--- config.mk ---
export PLATFORM = asap7
export DESIGN_NAME = matmul_apb_master
export DESIGN_NICKNAME = d
export VERILOG_FILES = /design/src/rtl/matmul_apb_master.sv
export SDC_FILE = /design/constraint.sdc
export NUM_CORES = 1
export LEC_CHECK = 0
export BUFFER_PORTS_ARGS = -buffer_cell BUFx2_ASAP7_75t_R
export CORE_MARGIN = 2.5
export CORE_UTILIZATION = 35
export CORNER = TC
export CTS_CLUSTER_DIAMETER = 10
export DETAILED_ROUTE_END_ITERATION = 16
export RECOVER_POWER = 50
export SYNTH_ARGS = -nofsm -noshare
export SYNTH_HDL_FRONTEND = slang
export SYNTH_SLANG_ARGS = --single-unit
--- constraint.sdc ---
# times in ps, capacitances in fF
create_clock -name clk_i -period 1100 [get_ports clk_i]
set_input_delay 220 -clock clk_i [delete_from_list [all_inputs] [get_ports clk_i]]
set_output_delay 220 -clock clk_i [all_outputs]
set_load 1 [all_outputs]
--- src/rtl/matmul_apb_master.sv ---
// APB master that turns single command/response transfers into APB SETUP/ACCESS cycles.
// Every output is registered, and the ACCESS phase has an optional wait-state timeout.
module matmul_apb_master #(
   parameter int unsigned BUS_WIDTH      = 32,
   parameter int unsigned ADDR_WIDTH     = 32,
   parameter int unsigned MAX_DIM        = 4,
   parameter int unsigned TIMEOUT_CYCLES = 255
) (
   input  logic                  clk_i,
   input  logic                  rst_i,
   // command channel
   input  logic                  cmd_valid_i,
   output logic                  cmd_ready_o,
   input  logic                  cmd_write_i,
   input  logic [ADDR_WIDTH-1:0] cmd_addr_i,
   input  logic [BUS_WIDTH-1:0]  cmd_wdata_i,
   input  logic [MAX_DIM-1:0]    cmd_strb_i,
   // response channel
   output logic                  rsp_valid_o,
   input  logic                  rsp_ready_i,
   output logic [BUS_WIDTH-1:0]  rsp_rdata_o,
   output logic                  rsp_err_o,
   output logic                  rsp_timeout_o,
   // APB master side
   output logic                  psel_o,
   output logic                  penable_o,
   output logic                  pwrite_o,
   output logic [ADDR_WIDTH-1:0] paddr_o,
   output logic [BUS_WIDTH-1:0]  pwdata_o,
   output logic [MAX_DIM-1:0]    pstrb_o,
   input  logic                  pready_i,
   input  logic                  pslverr_i,
   input  logic [BUS_WIDTH-1:0]  prdata_i
);

   // The wait counter only has to reach TIMEOUT_CYCLES-1; the final wait cycle fires the timeout.
   localparam int unsigned   CntW      = (TIMEOUT_CYCLES > 1) ? $clog2(TIMEOUT_CYCLES) : 1;
   localparam bit            TimeoutEn = (TIMEOUT_CYCLES != 0);
   localparam logic [CntW-1:0] WaitLast =
      CntW'((TIMEOUT_CYCLES == 0) ? 0 : TIMEOUT_CYCLES - 1);

   typedef enum logic [1:0] {StIdle, StSetup, StAccess, StResp} state_e;

   state_e                state_q, state_d;
   logic [CntW-1:0]       wait_q, wait_d;
   logic                  cmd_ready_q, cmd_ready_d;
   logic                  rsp_valid_q, rsp_valid_d;
   logic [BUS_WIDTH-1:0]  rsp_rdata_q, rsp_rdata_d;
   logic                  rsp_err_q, rsp_err_d;
   logic                  rsp_timeout_q, rsp_timeout_d;
   logic                  psel_q, psel_d;
   logic                  penable_q, penable_d;
   logic                  pwrite_q, pwrite_d;
   logic [ADDR_WIDTH-1:0] paddr_q, paddr_d;
   logic [BUS_WIDTH-1:0]  pwdata_q, pwdata_d;
   logic [MAX_DIM-1:0]    pstrb_q, pstrb_d;
   logic                  timeout_hit;

   assign timeout_hit = TimeoutEn && (wait_q == WaitLast);

   always_comb begin
      state_d       = state_q;
      wait_d        = wait_q;
      cmd_ready_d   = cmd_ready_q;
      rsp_valid_d   = rsp_valid_q;
      rsp_rdata_d   = rsp_rdata_q;
      rsp_err_d     = rsp_err_q;
      rsp_timeout_d = rsp_timeout_q;
      psel_d        = psel_q;
      penable_d     = penable_q;
      pwrite_d      = pwrite_q;
      paddr_d       = paddr_q;
      pwdata_d      = pwdata_q;
      pstrb_d       = pstrb_q;

      unique case (state_q)
         StIdle: begin
            cmd_ready_d = 1'b1;
            if (cmd_valid_i && cmd_ready_q) begin
               cmd_ready_d = 1'b0;
               psel_d      = 1'b1;
               pwrite_d    = cmd_write_i;
               paddr_d     = cmd_addr_i;
               pwdata_d    = cmd_wdata_i;
               pstrb_d     = cmd_write_i ? cmd_strb_i : '0;
               state_d     = StSetup;
            end
         end
         StSetup: begin
            penable_d = 1'b1;
            wait_d    = '0;
            state_d   = StAccess;
         end
         StAccess: begin
            // pready wins over a timeout landing in the same cycle
            if (pready_i) begin
               psel_d        = 1'b0;
               penable_d     = 1'b0;
               pstrb_d       = '0;
               rsp_valid_d   = 1'b1;
               rsp_rdata_d   = pwrite_q ? '0 : prdata_i;
               rsp_err_d     = pslverr_i;
               rsp_timeout_d = 1'b0;
               state_d       = StResp;
            end else if (timeout_hit) begin
               psel_d        = 1'b0;
               penable_d     = 1'b0;
               pstrb_d       = '0;
               rsp_valid_d   = 1'b1;
               rsp_rdata_d   = '0;
               rsp_err_d     = 1'b1;
               rsp_timeout_d = 1'b1;
               state_d       = StResp;
            end else begin
               wait_d = wait_q + 1'b1;
            end
         end
         StResp: begin
            if (rsp_ready_i) begin
               rsp_valid_d = 1'b0;
               cmd_ready_d = 1'b1;
               state_d     = StIdle;
            end
         end
         default: state_d = StIdle;
      endcase
   end

   always_ff @(posedge clk_i or posedge rst_i) begin
      if (rst_i) begin
         state_q       <= StIdle;
         wait_q        <= '0;
         cmd_ready_q   <= 1'b0;
         rsp_valid_q   <= 1'b0;
         rsp_rdata_q   <= '0;
         rsp_err_q     <= 1'b0;
         rsp_timeout_q <= 1'b0;
         psel_q        <= 1'b0;
         penable_q     <= 1'b0;
         pwrite_q      <= 1'b0;
         paddr_q       <= '0;
         pwdata_q      <= '0;
         pstrb_q       <= '0;
      end else begin
         state_q       <= state_d;
         wait_q        <= wait_d;
         cmd_ready_q   <= cmd_ready_d;
         rsp_valid_q   <= rsp_valid_d;
         rsp_rdata_q   <= rsp_rdata_d;
         rsp_err_q     <= rsp_err_d;
         rsp_timeout_q <= rsp_timeout_d;
         psel_q        <= psel_d;
         penable_q     <= penable_d;
         pwrite_q      <= pwrite_d;
         paddr_q       <= paddr_d;
         pwdata_q      <= pwdata_d;
         pstrb_q       <= pstrb_d;
      end
   end

   assign cmd_ready_o   = cmd_ready_q;
   assign rsp_valid_o   = rsp_valid_q;
   assign rsp_rdata_o   = rsp_rdata_q;
   assign rsp_err_o     = rsp_err_q;
   assign rsp_timeout_o = rsp_timeout_q;
   assign psel_o        = psel_q;
   assign penable_o     = penable_q;
   assign pwrite_o      = pwrite_q;
   assign paddr_o       = paddr_q;
   assign pwdata_o      = pwdata_q;
   assign pstrb_o       = pstrb_q;

endmodule

; ---- After elaboration in Yosys (flattened, before gate mapping)
; Index checks and enable logic that the tools add are counted.
[word_totals]
register_bits = 117
in_bits = 107
word_cells = 68
[classes]
addsub = 1
n_eq_ne = 9
muxes = 30
n_reduce_logical = 15
[op_table]
columns = cell, n
row1 = 32-bit 2-to-1 mux, 3
row2 = 4-bit 2-to-1 mux, 4
row3 = 8-bit 2-to-1 mux, 2
row4 = 8-bit case mux with 2 select lines, 1
row5 = 3-bit AND reduction, 4
row6 = 1-bit 2-to-1 mux, 10
row7 = 2-bit nonzero test, 5
row8 = 8-bit by 1-bit adder with 8-bit output (second input constant), 1
row9 = 8-bit == test (second input constant), 1
row10 = 2-bit 2-to-1 mux, 4
row11 = 2-bit != test (second input constant), 4
row12 = 1-bit case mux with 2 select lines, 4
row13 = 2-bit case mux with 4 select lines, 1
row14 = 4-bit case mux with 2 select lines, 1
row15 = 2-bit AND reduction, 4
row16 = 2-bit == test (second input constant), 2
row17 = 3-bit != test (second input constant), 1
row18 = 2-bit by 1-bit == test with 1-bit output (second input constant), 1
row19 = 2-bit zero test, 1
row20 = 1-bit logical AND, 1

; ---- Logic depth before layout (Yosys ltp)
; Gate-level depths: netlist of run 1.
[depth]
ltp_word = 4
mapped_depth = 7
ltp_nobuf = 5

; ---- Least setup slack after synthesis of run 1
; No wires, ideal clock.
[synth_timing]
path_kind = input -> register
start = input pready_i
end = register wait_q[6]
setup_time_ps = 19.9
arrival_time_ps = 357.5
path_slack_ps = 722.6
cell_stages = 5
n_path_buf = 0
path_cell_list = INVx1 AND3x1 AND4x1 OR2x2 OA211x2
[synth_between]
elab_chain_len = 2
[synth_rtl]
columns = element, line
row1 = start: declaration, 31  ; input logic pready_i,
row2 = 2-bit != test (no line), n/a
row3 = 3-bit AND reduction (no line), n/a
row4 = end signal: assignment, 146  ; wait_q <= wait_d;
row5 = end: declaration, 45  ; logic [CntW-1:0] wait_q, wait_d;
; No other way between the ends.
; A chain may end at the register's enable or synchronous reset.

==> results.json, run 1 <==
{
  "status": "finished, violations left",
  "violations": "capacitance limit, slew limit",
  "dr.pass1.iters": 4,
  "grt_overflow": 0,
  "cts_setup_buffers": 0,
  "p_switching_uw": 198,
  "clock_path_buffers": 2,
  "layout.nets": 960,
  "rrSetupSlack_ps": 712,
  "power.share.sequential_pct": 37.0,
  "hpwlAfterDp_microns": 1630,
  "grt_start_max_net_pins": 66,
  "combPwrFrac_pct": 40.7,
  "place.gp.congestion": 0.536,
  "drt-wirelength-per-cell_microns": 2.17,
  "chipWidth_microns": 19.8,
  "fin_area_sq_um": 104,
  "antenna_cells": 0,
  "start_kind": "primary input",
  "clk_pin_slew_ps": 15,
  "cp-end-kind": "asynchronous set/reset pin",
  "final_common_cell": "BUFx2",
  "yosys_warnings": 1,
  "power.density_nw_per_um2": 5880,
  "whs_path_depth": 2,
  "r2r_end": "paddr_o[15]$_DFFE_PP0P_",
  "first_global_vias": 5173,
  "clk_latency_ps": 84,
  "track_usage_pct": 6.43,
  "critical_path_class": "primary input to asynchronous set/reset pin",
  "tns_ps": 0,
  "timing.rr.start": "state_q[0]$_DFFE_PP0P_",
  "place_area_sq_um": 98.7,
  "clock-root-buffer": "BUFx4",
  "vias_per_cell": 5.91,
  "fillCellCount": 1221,
  "rsz0062_at_grt": "false",
  "post-route-period-util_pct": 49.6,
  "max_freq_mhz": 1830,
  "cellLeakagePower_nw": 76.9,
  "ff2ff_path_depth": 3,
  "drt_iter0_drc": 99,
  "fin_crit_ps": 545,
  "cts_buffers": 17,
  "worst_ep_required_time_ps": 1204,
  "tritoncts": "built",
  "peakVddDrop_uv": 1670,
  "finalHoldViolCount": 0,
  "ant_nets": 0,
  "syn_to_final_growth_pct": 35.6,
  "dieHeight_microns": 19.8,
  "slew_viol_final": 75,
  "io_pins": 214,
  "hold_buffers": 0,
  "holdPathEnd": "rsp_rdata_o[27]$_DFFE_PP0P_",
  "syn_inst": 527,
  "grt_pass1_wl_microns": 3080,
  "wl_m4_microns": 296,
  "maxCapViolCount": 1,
  "p_clk_share_pct": 22.3,
  "layout_common_cells": "216 x BUFx2, 123 x INVx1, 117 x DFFASRHQNx1, 117 x TIEHIx1, 69 x OR2x2",
  "cp_max_fo": 65,
  "ys_seq_elements": 117,
  "min_path_type": "flop to flop",
  "vias": 5752,
  "p_int_uw": 413,
  "row_count": 54,
  "cts_resized": 0,
  "power_switching_share_pct": 32.4,
  "relSlewSlack_pct": -46.3,
  "ys_seq_area_share_pct": 57.9,
  "multi_input_area_sq_um": 24.6,
  "seqCellArea_sq_um": 44.4,
  "netlist-cell-type-count": 24,
  "die_area_sq_um": 392,
  "port_buffers": 213,
  "route.layer.m2.wl_microns": 775,
  "start_util_pct": 35.6,
  "utilization_pct": 48.3,
  "tightest_slew_ps": 468,
  "drive_above_1_share_pct": 48.8,
  "avgSynthCellArea_sq_um": 0.145,
  "setup_viol": 0,
  "drcViolationCount": 0,
  "wirelength_microns": 2110,
  "crit_arrival_ps": 649,
  "htreeDepth": 4,
  "synth_area_sq_um": 76.6,
  "m3WireLength_microns": 789,
  "holdCritStartpoint": "rsp_rdata_o[27]$_DFFE_PP0P_",
  "core_area_sq_um": 215,
  "skew_ps": 5.75,
  "cts.sinks": 117
}
cell usage after synthesis:
cell	instances	area share [%]
OR4x2	1	0.15
OA21x2	65	8.7
TIEHIx1	1	0.057
OAI21x1	1	0.15
AND4x1	3	0.40
AOI21x1	3	0.46
NAND2x1	3	0.34
AO21x2	28	3.7
OR2x2	69	7.9
AO21x1	15	1.7
OR3x1	5	0.57
OA211x2	2	0.30
AND2x2	9	1.0
BUFx3	1	0.11
AND3x1	40	4.6
AO32x1	5	0.76
OR4x1	2	0.27
BUFx2	23	2.2
INVx1	123	7.0
DFFASRHQNx1	117	58
BUFx6f	3	0.57
NOR2x1	5	0.57
AO221x1	2	0.38
AO22x1	1	0.17
layer usage:
layer | up-vias | share of wire, % | GRT usage (%)
M1 | 2172 | - | -
M2 | 3076 | 37 | 13.3
M3 | 361 | 37 | 9.93
M4 | 143 | 14 | 4.58
M5 | 0 | 12 | 4.63
M6 | 0 | 0 | 0
M7 | - | 0 | 0
power by group through the flow:
stage	Clock [mW]	Sequential (mW)	Combinational, mW
after floorplan	0	0.225	0.169
after global placement	0	0.228	0.251
after detailed placement	0	0.229	0.253
after CTS	0.139	0.226	0.254
after global routing	0.143	0.229	0.266
final	0.136	0.226	0.249
worst max path at each step:
| stage | startpoint | endpoint | slack, ps | depth (start not counted) |
|---|---|---|---|---|
| floorplan | rst_i | cmd_ready_o$_DFFE_PP0P_ | 567 | 1 |
| global placement | cmd_valid_i | pstrb_o[3]$_DFFE_PP0P_ | 586 | 4 |
| detailed placement | cmd_valid_i | pstrb_o[1]$_DFFE_PP0P_ | 585 | 4 |
| CTS | cmd_valid_i | pstrb_o[2]$_DFFE_PP0P_ | 670 | 4 |
| global route | rst_i | paddr_o[20]$_DFFE_PP0P_ | 523 | 3 |
| finish | rst_i | paddr_o[18]$_DFFE_PP0P_ | 555 | 3 |
logic make-up (layout without fill, tap and decap cells):
family	Yosys count	after routing	synth area share (%)
buffers and inverters	150	373	9.90
AND/OR/NAND/NOR	137	137	15.8
AO/OA/AOI/OAI	122	122	16.3
flip-flops	117	117	57.9
other	1	117	0.0571
stage by stage:
stage          total power [mW]  setup slack (ps)  hold WS (ps)  cells
3_5_place_dp              0.482               585          69.8    942
5_1_grt                   0.638               523          71.9    974
4_1_cts                   0.619               670          70.1    974
3_3_place_gp              0.480               586          69.7    941
2_1_floorplan             0.394               567          69.5    643
6_report                  0.611               555          69.4    974
final cells by class:
cell class                 count  share of cell area (%)
clock buffer                  20                    3.68
clock inverter                12                    1.32
inverter                     123                    5.18
multi-input combinational    259                    23.7
sequential                   117                    42.7
tap                          108                    3.03
tie                          117                    4.93
timing repair buffer         218                    15.5
worst max-delay path: stages:
cell and delay [ps]:
BUFx2 15, INVx1 175, BUFx2 158
registers in the layout, indices dropped and copies added, names as in the netlist:
name and count:
rsp_valid_o 1, rsp_rdata_o 32, psel_o 1, penable_o 1
pwrite_o 1, cmd_ready_o 1, pwdata_o 32, state_q 2
wait_q 8, rsp_err_o 1, paddr_o 32, rsp_timeout_o 1
pstrb_o 4
Power figures use the tool's default switching activity.
==> run 2, diff against run 1 <==
Clock period 1100 ps to 520 ps, I/O delays scaled along.
==> results.json, run 2 (same netlist as run 1, synthesis figures left out) <==
{
  "status": "finished, violations left",
  "violations": "capacitance limit, slew limit",
  "ff2ff_path_depth": 5,
  "r2r_end": "pstrb_o[2]$_DFFE_PP0P_",
  "vias": 5734,
  "worst_ep_required_time_ps": 619,
  "clock_path_buffers": 2,
  "finalHoldViolCount": 0,
  "cts_resized": 0,
  "grt_pass1_wl_microns": 3050,
  "fin_cells": 976,
  "whs_ps": 44.7,
  "utilization_pct": 48.4,
  "syn_to_final_growth_pct": 35.9,
  "dieHeight_microns": 19.8,
  "cp_max_fo": 61,
  "critical_path_class": "primary input to asynchronous set/reset pin",
  "crit_arrival_ps": 480,
  "whs_path_depth": 2,
  "place.gp.congestion": 0.551,
  "tritoncts": "built",
  "cts_buffers": 17,
  "cts.sinks": 117,
  "relSlewSlack_pct": -71.6,
  "chipWidth_microns": 19.8,
  "holdPathEnd": "pstrb_o[0]$_DFFE_PP0P_",
  "holdCritStartpoint": "cmd_strb_i[0]",
  "track_usage_pct": 6.36,
  "cts_setup_buffers": 0,
  "slew_viol_final": 62,
  "cellLeakagePower_nw": 77.4,
  "drt_iter0_drc": 159,
  "wl_m4_microns": 293,
  "min_path_type": "primary input to flop",
  "ant_nets": 0,
  "row_count": 54,
  "hpwlAfterDp_microns": 1620,
  "grt_start_max_net_pins": 62,
  "antenna_cells": 0,
  "clk_pin_slew_ps": 14,
  "tightest_slew_ps": 549,
  "skew_ps": 5.27,
  "max_freq_mhz": 2620,
  "maxCapViolCount": 1,
  "dr.pass1.iters": 4,
  "dp.cells": 944,
  "drcViolationCount": 0,
  "final_common_cell": "BUFx2",
  "p_total_mw": 1.29,
  "layout.nets": 962,
  "die_area_sq_um": 392,
  "post-route-period-util_pct": 73.4,
  "clock-root-buffer": "BUFx4",
  "htreeDepth": 4,
  "peakVddDrop_uv": 3160,
  "route.layer.m2.wl_microns": 767,
  "slowest_delay_ps": 203,
  "drt-wirelength-per-cell_microns": 2.15,
  "clk_latency_ps": 83,
  "m3WireLength_microns": 808,
  "start_kind": "primary input",
  "cpMaxStageDelayCell": "INVx1",
  "fin_crit_ps": 382,
  "start_util_pct": 35.6,
  "wirelength_microns": 2100,
  "power.density_nw_per_um2": 12400,
  "rsz0062_at_grt": "false",
  "vias_per_cell": 5.88,
  "setup_viol": 0,
  "crit_chain": "BUFx2, INVx1, BUFx10",
  "io_pins": 214,
  "grt_overflow": 0,
  "port_buffers": 213,
  "core_area_sq_um": 215,
  "drive_above_1_share_pct": 49.1,
  "hold_buffers": 0,
  "timing.rr.start": "wait_q[2]$_DFFE_PP0P_",
  "layout_common_cells": "214 x BUFx2, 123 x INVx1, 117 x DFFASRHQNx1, 117 x TIEHIx1, 69 x OR2x2",
  "rrSetupSlack_ps": 173,
  "tns_ps": 0,
  "crit_family": "buffers and inverters",
  "first_global_vias": 5110,
  "cp-end-kind": "asynchronous set/reset pin",
  "cp_num_buf_inv": 3
}
[run 2: how the worst max path moves through the flow]
stage                                startpoint                       end  cells past startpoint
after CTS                 wait_q[2]$_DFFE_PP0P_    pstrb_o[2]$_DFFE_PP0P_                      5
after global placement              cmd_valid_i    pstrb_o[3]$_DFFE_PP0P_                      4
final                                     rst_i  pwdata_o[27]$_DFFE_PP0P_                      3
after global routing                      rst_i   pwdata_o[2]$_DFFE_PP0P_                      3
after detailed placement            cmd_valid_i    pstrb_o[0]$_DFFE_PP0P_                      4
after floorplan                           rst_i   cmd_ready_o$_DFFE_PP0P_                      1
[run 2: worst register-to-register path: stages (launching register included)]
cell	delay (ps)
DFFASRHQNx1	72
OR4x1	40
OR4x2	56
AO21x1	66
BUFx3	61
AO32x1	44
[run 2: per-layer routing]
layer / track usage [%] / part of all wire, %
M2: 13.1 / 37
M3: 10.1 / 38
M4: 4.63 / 14
M5: 4.13 / 11
M6: 0 / 0
M7: 0 / 0
[run 2: layout make-up]
| class | count | area, sq um |
|---|---|---|
| fill | 1183 | 111 |
| sequential | 117 | 44.4 |
| multi-input combinational | 259 | 24.6 |
| timing repair buffer | 220 | 16.4 |
| inverter | 123 | 5.38 |
| tie | 117 | 5.12 |
| clock buffer | 19 | 3.65 |
| tap | 108 | 3.15 |
| clock inverter | 13 | 1.41 |
[run 2: where the power goes]
| part | switching [mW] | internal [mW] | total, mW | leakage (nW) |
|---|---|---|---|---|
| Clock | 0.125 | 0.157 | 0.282 | 6.85 |
| Combinational | 0.250 | 0.276 | 0.526 | 50.3 |
| Sequential | 0.0446 | 0.434 | 0.479 | 20.2 |
[run 2: per-stage QoR]
step	area, sq um	setup slack, ps
2_1_floorplan	81.6	103
3_3_place_gp	99.0	175
3_5_place_dp	99.0	174
4_1_cts	104	175
5_1_grt	104	110
6_report	104	138
==> run 3, diff against run 2 <==
Settings changed: ABC_AREA from default to 1.
Clock period 520 ps to 345 ps, I/O delays scaled along.
==> results.json, run 3 <==
{
  "status": "completed",
  "grt_overflow": 0,
  "first_global_vias": 5640,
  "timing.rr.start": "state_q[0]$_DFFE_PP0P_",
  "layout.nets": 984,
  "ff2ff_path_depth": 4,
  "htreeDepth": 4,
  "syn_inst": 554,
  "cts_setup_buffers": 0,
  "chipWidth_microns": 20.1,
  "grt_pass1_wl_microns": 3290,
  "fin_cells": 999,
  "layout_common_cells": "217 x BUFx2, 127 x INVx1, 117 x DFFASRHQNx1, 117 x TIEHIx1, 80 x AO21x1",
  "yosysMostFrequentCell": "INVx1",
  "die_area_sq_um": 402,
  "critical_path_class": "flop to flop",
  "final_common_cell": "BUFx2",
  "holdCritStartpoint": "pslverr_i",
  "syn_to_final_growth_pct": 33.6,
  "yosys_most_used_dff": "DFFASRHQNx1",
  "synth_commonest_cells": "127 x INVx1, 117 x DFFASRHQNx1, 80 x AO21x1, 66 x AND3x1, 32 x AND4x1",
  "io_pins": 214,
  "fin_crit_ps": 320,
  "rsz0062_at_grt": "false",
  "dr.pass1.iters": 4,
  "r2r_end": "pwdata_o[28]$_DFFE_PP0P_",
  "rrSetupSlack_ps": 25,
  "whs_path_depth": 3,
  "synth_top_area_cell": "DFFASRHQNx1",
  "cellLeakagePower_nw": 71.5,
  "startpoint": "state_q[0]$_DFFE_PP0P_",
  "slew_viol_final": 0,
  "core_area_sq_um": 223,
  "start_kind": "flop",
  "tritoncts": "built",
  "cp-end-kind": "flop",
  "ys_seq_elements": 117,
  "clk_latency_ps": 82,
  "yosys-top-cells-area": "DFFASRHQNx1 56%, AO21x1 8.8%, AND3x1 7.3%",
  "place.gp.congestion": 0.529,
  "p_total_mw": 1.96,
  "netlist-cell-type-count": 26,
  "finalHoldViolCount": 0,
  "track_usage_pct": 6.46,
  "yosys_warnings": 1,
  "yosys.area.top_type_share_pct": 55.9,
  "holdPathEnd": "rsp_err_o$_DFFE_PP0P_",
  "post-route-period-util_pct": 92.8,
  "clock_path_buffers": 2,
  "cp_max_fo": 66,
  "clk_pin_slew_ps": 14,
  "power.density_nw_per_um2": 18500,
  "cts_buffers": 17,
  "drive_above_1_share_pct": 33.1,
  "vias": 6179,
  "port_buffers": 213,
  "async_flop_share_pct": 100,
  "worst_ep_required_time_ps": 407,
  "avgSynthCellArea_sq_um": 0.143,
  "skew_ps": 5.05,
  "start_util_pct": 35.6,
  "cts_resized": 0,
  "synth_area_sq_um": 79.3,
  "relSlewSlack_pct": 7.74,
  "tns_ps": 0,
  "max_freq_mhz": 3120,
  "row_count": 55,
  "drcViolationCount": 0,
  "antenna_cells": 0,
  "maxCapViolCount": 0,
  "hpwlAfterDp_microns": 1690,
  "clock-root-buffer": "BUFx4",
  "drt-wirelength-per-cell_microns": 2.18,
  "grt_start_max_net_pins": 67,
  "tightest_slew_ps": 295,
  "vias_per_cell": 6.19,
  "dieHeight_microns": 20.1,
  "min_path_type": "primary input to flop",
  "peakVddDrop_uv": 5320,
  "ant_nets": 0,
  "crit_arrival_ps": 382,
  "dp.cells": 968,
  "wirelength_microns": 2180,
  "drt_iter0_drc": 158,
  "ys_seq_area_share_pct": 55.9,
  "setup_viol": 0,
  "cts.sinks": 117,
  "hold_buffers": 0
}
-- run 3: cell types whose count changed in the layout (fill, tap and decap cells not counted), sizes merged, moves of 15 or more --
cell / change
AND4: +29
AO21: +59
OR2: -69
OAI21: +15
OA21: -65
AND3: +26
-- run 3: stage by stage --
step	utilization, %	area, sq um	setup slack [ps]	hold slack (ps)
5_1_grt	47.5	106	13.6	4.58
4_1_cts	47.7	106	36.9	5.25
6_report	47.5	106	24.9	9.17
3_3_place_gp	45.4	101	61.1	56.7
2_1_floorplan	-	84.4	96.9	54.8
3_5_place_dp	45.4	101	56.5	56.7
-- run 3: final cells by class --
class | instances | area (sq um)
tap | 110 | 3.21
multi-input combinational | 267 | 25.5
timing repair buffer | 226 | 16.8
clock inverter | 6 | 0.467
sequential | 117 | 44.4
tie | 117 | 5.12
inverter | 131 | 5.82
fill | 1256 | 117
clock buffer | 25 | 4.72
-- run 3: per-layer routing --
layer  part of all wire [%]  vias up  GRT usage (%)  wire length (microns)
M1                        -     2296              -                      -
M2                       36     3327           13.1                    788
M3                       37      439           9.75                    800
M4                       19      113           6.33                    422
M5                      7.8        4           3.47                    170
M6                        0        0              0                      0
M7                        0        -              0                      0
-- run 3: worst max path at each step --
stage | end | cells after the start
final | pwdata_o[28]$_DFFE_PP0P_ | 4
after global routing | pwdata_o[27]$_DFFE_PP0P_ | 4
after CTS | pwrite_o | 3
after detailed placement | wait_q[2]$_DFFE_PP0P_ | 6
after global placement | wait_q[3]$_DFFE_PP0P_ | 6
after floorplan | wait_q[3]$_DFFE_PP0P_ | 6
-- run 3: worst max-delay path: stages, from the launching register on --
cell and delay (ps):
DFFASRHQNx1 73, AND2x2 33, BUFx2 101, AND3x1 44
AO21x1 17
-- run 3: power by group --
part / total, mW / internal (mW) / switching [mW]
combinational: 0.816 / 0.376 / 0.440
clock: 0.450 / 0.284 / 0.166
sequential: 0.696 / 0.627 / 0.0691
-- run 3: kinds of logic after synthesis --
kind of cell              synth area share (%)
AOI/OAI and AO/OA                         14.9
xor gates and xnor gates                 0.809
buffers and inverters                     11.8
DFF                                       55.9
other                                   0.0552
and+or+nand+nor                           16.5
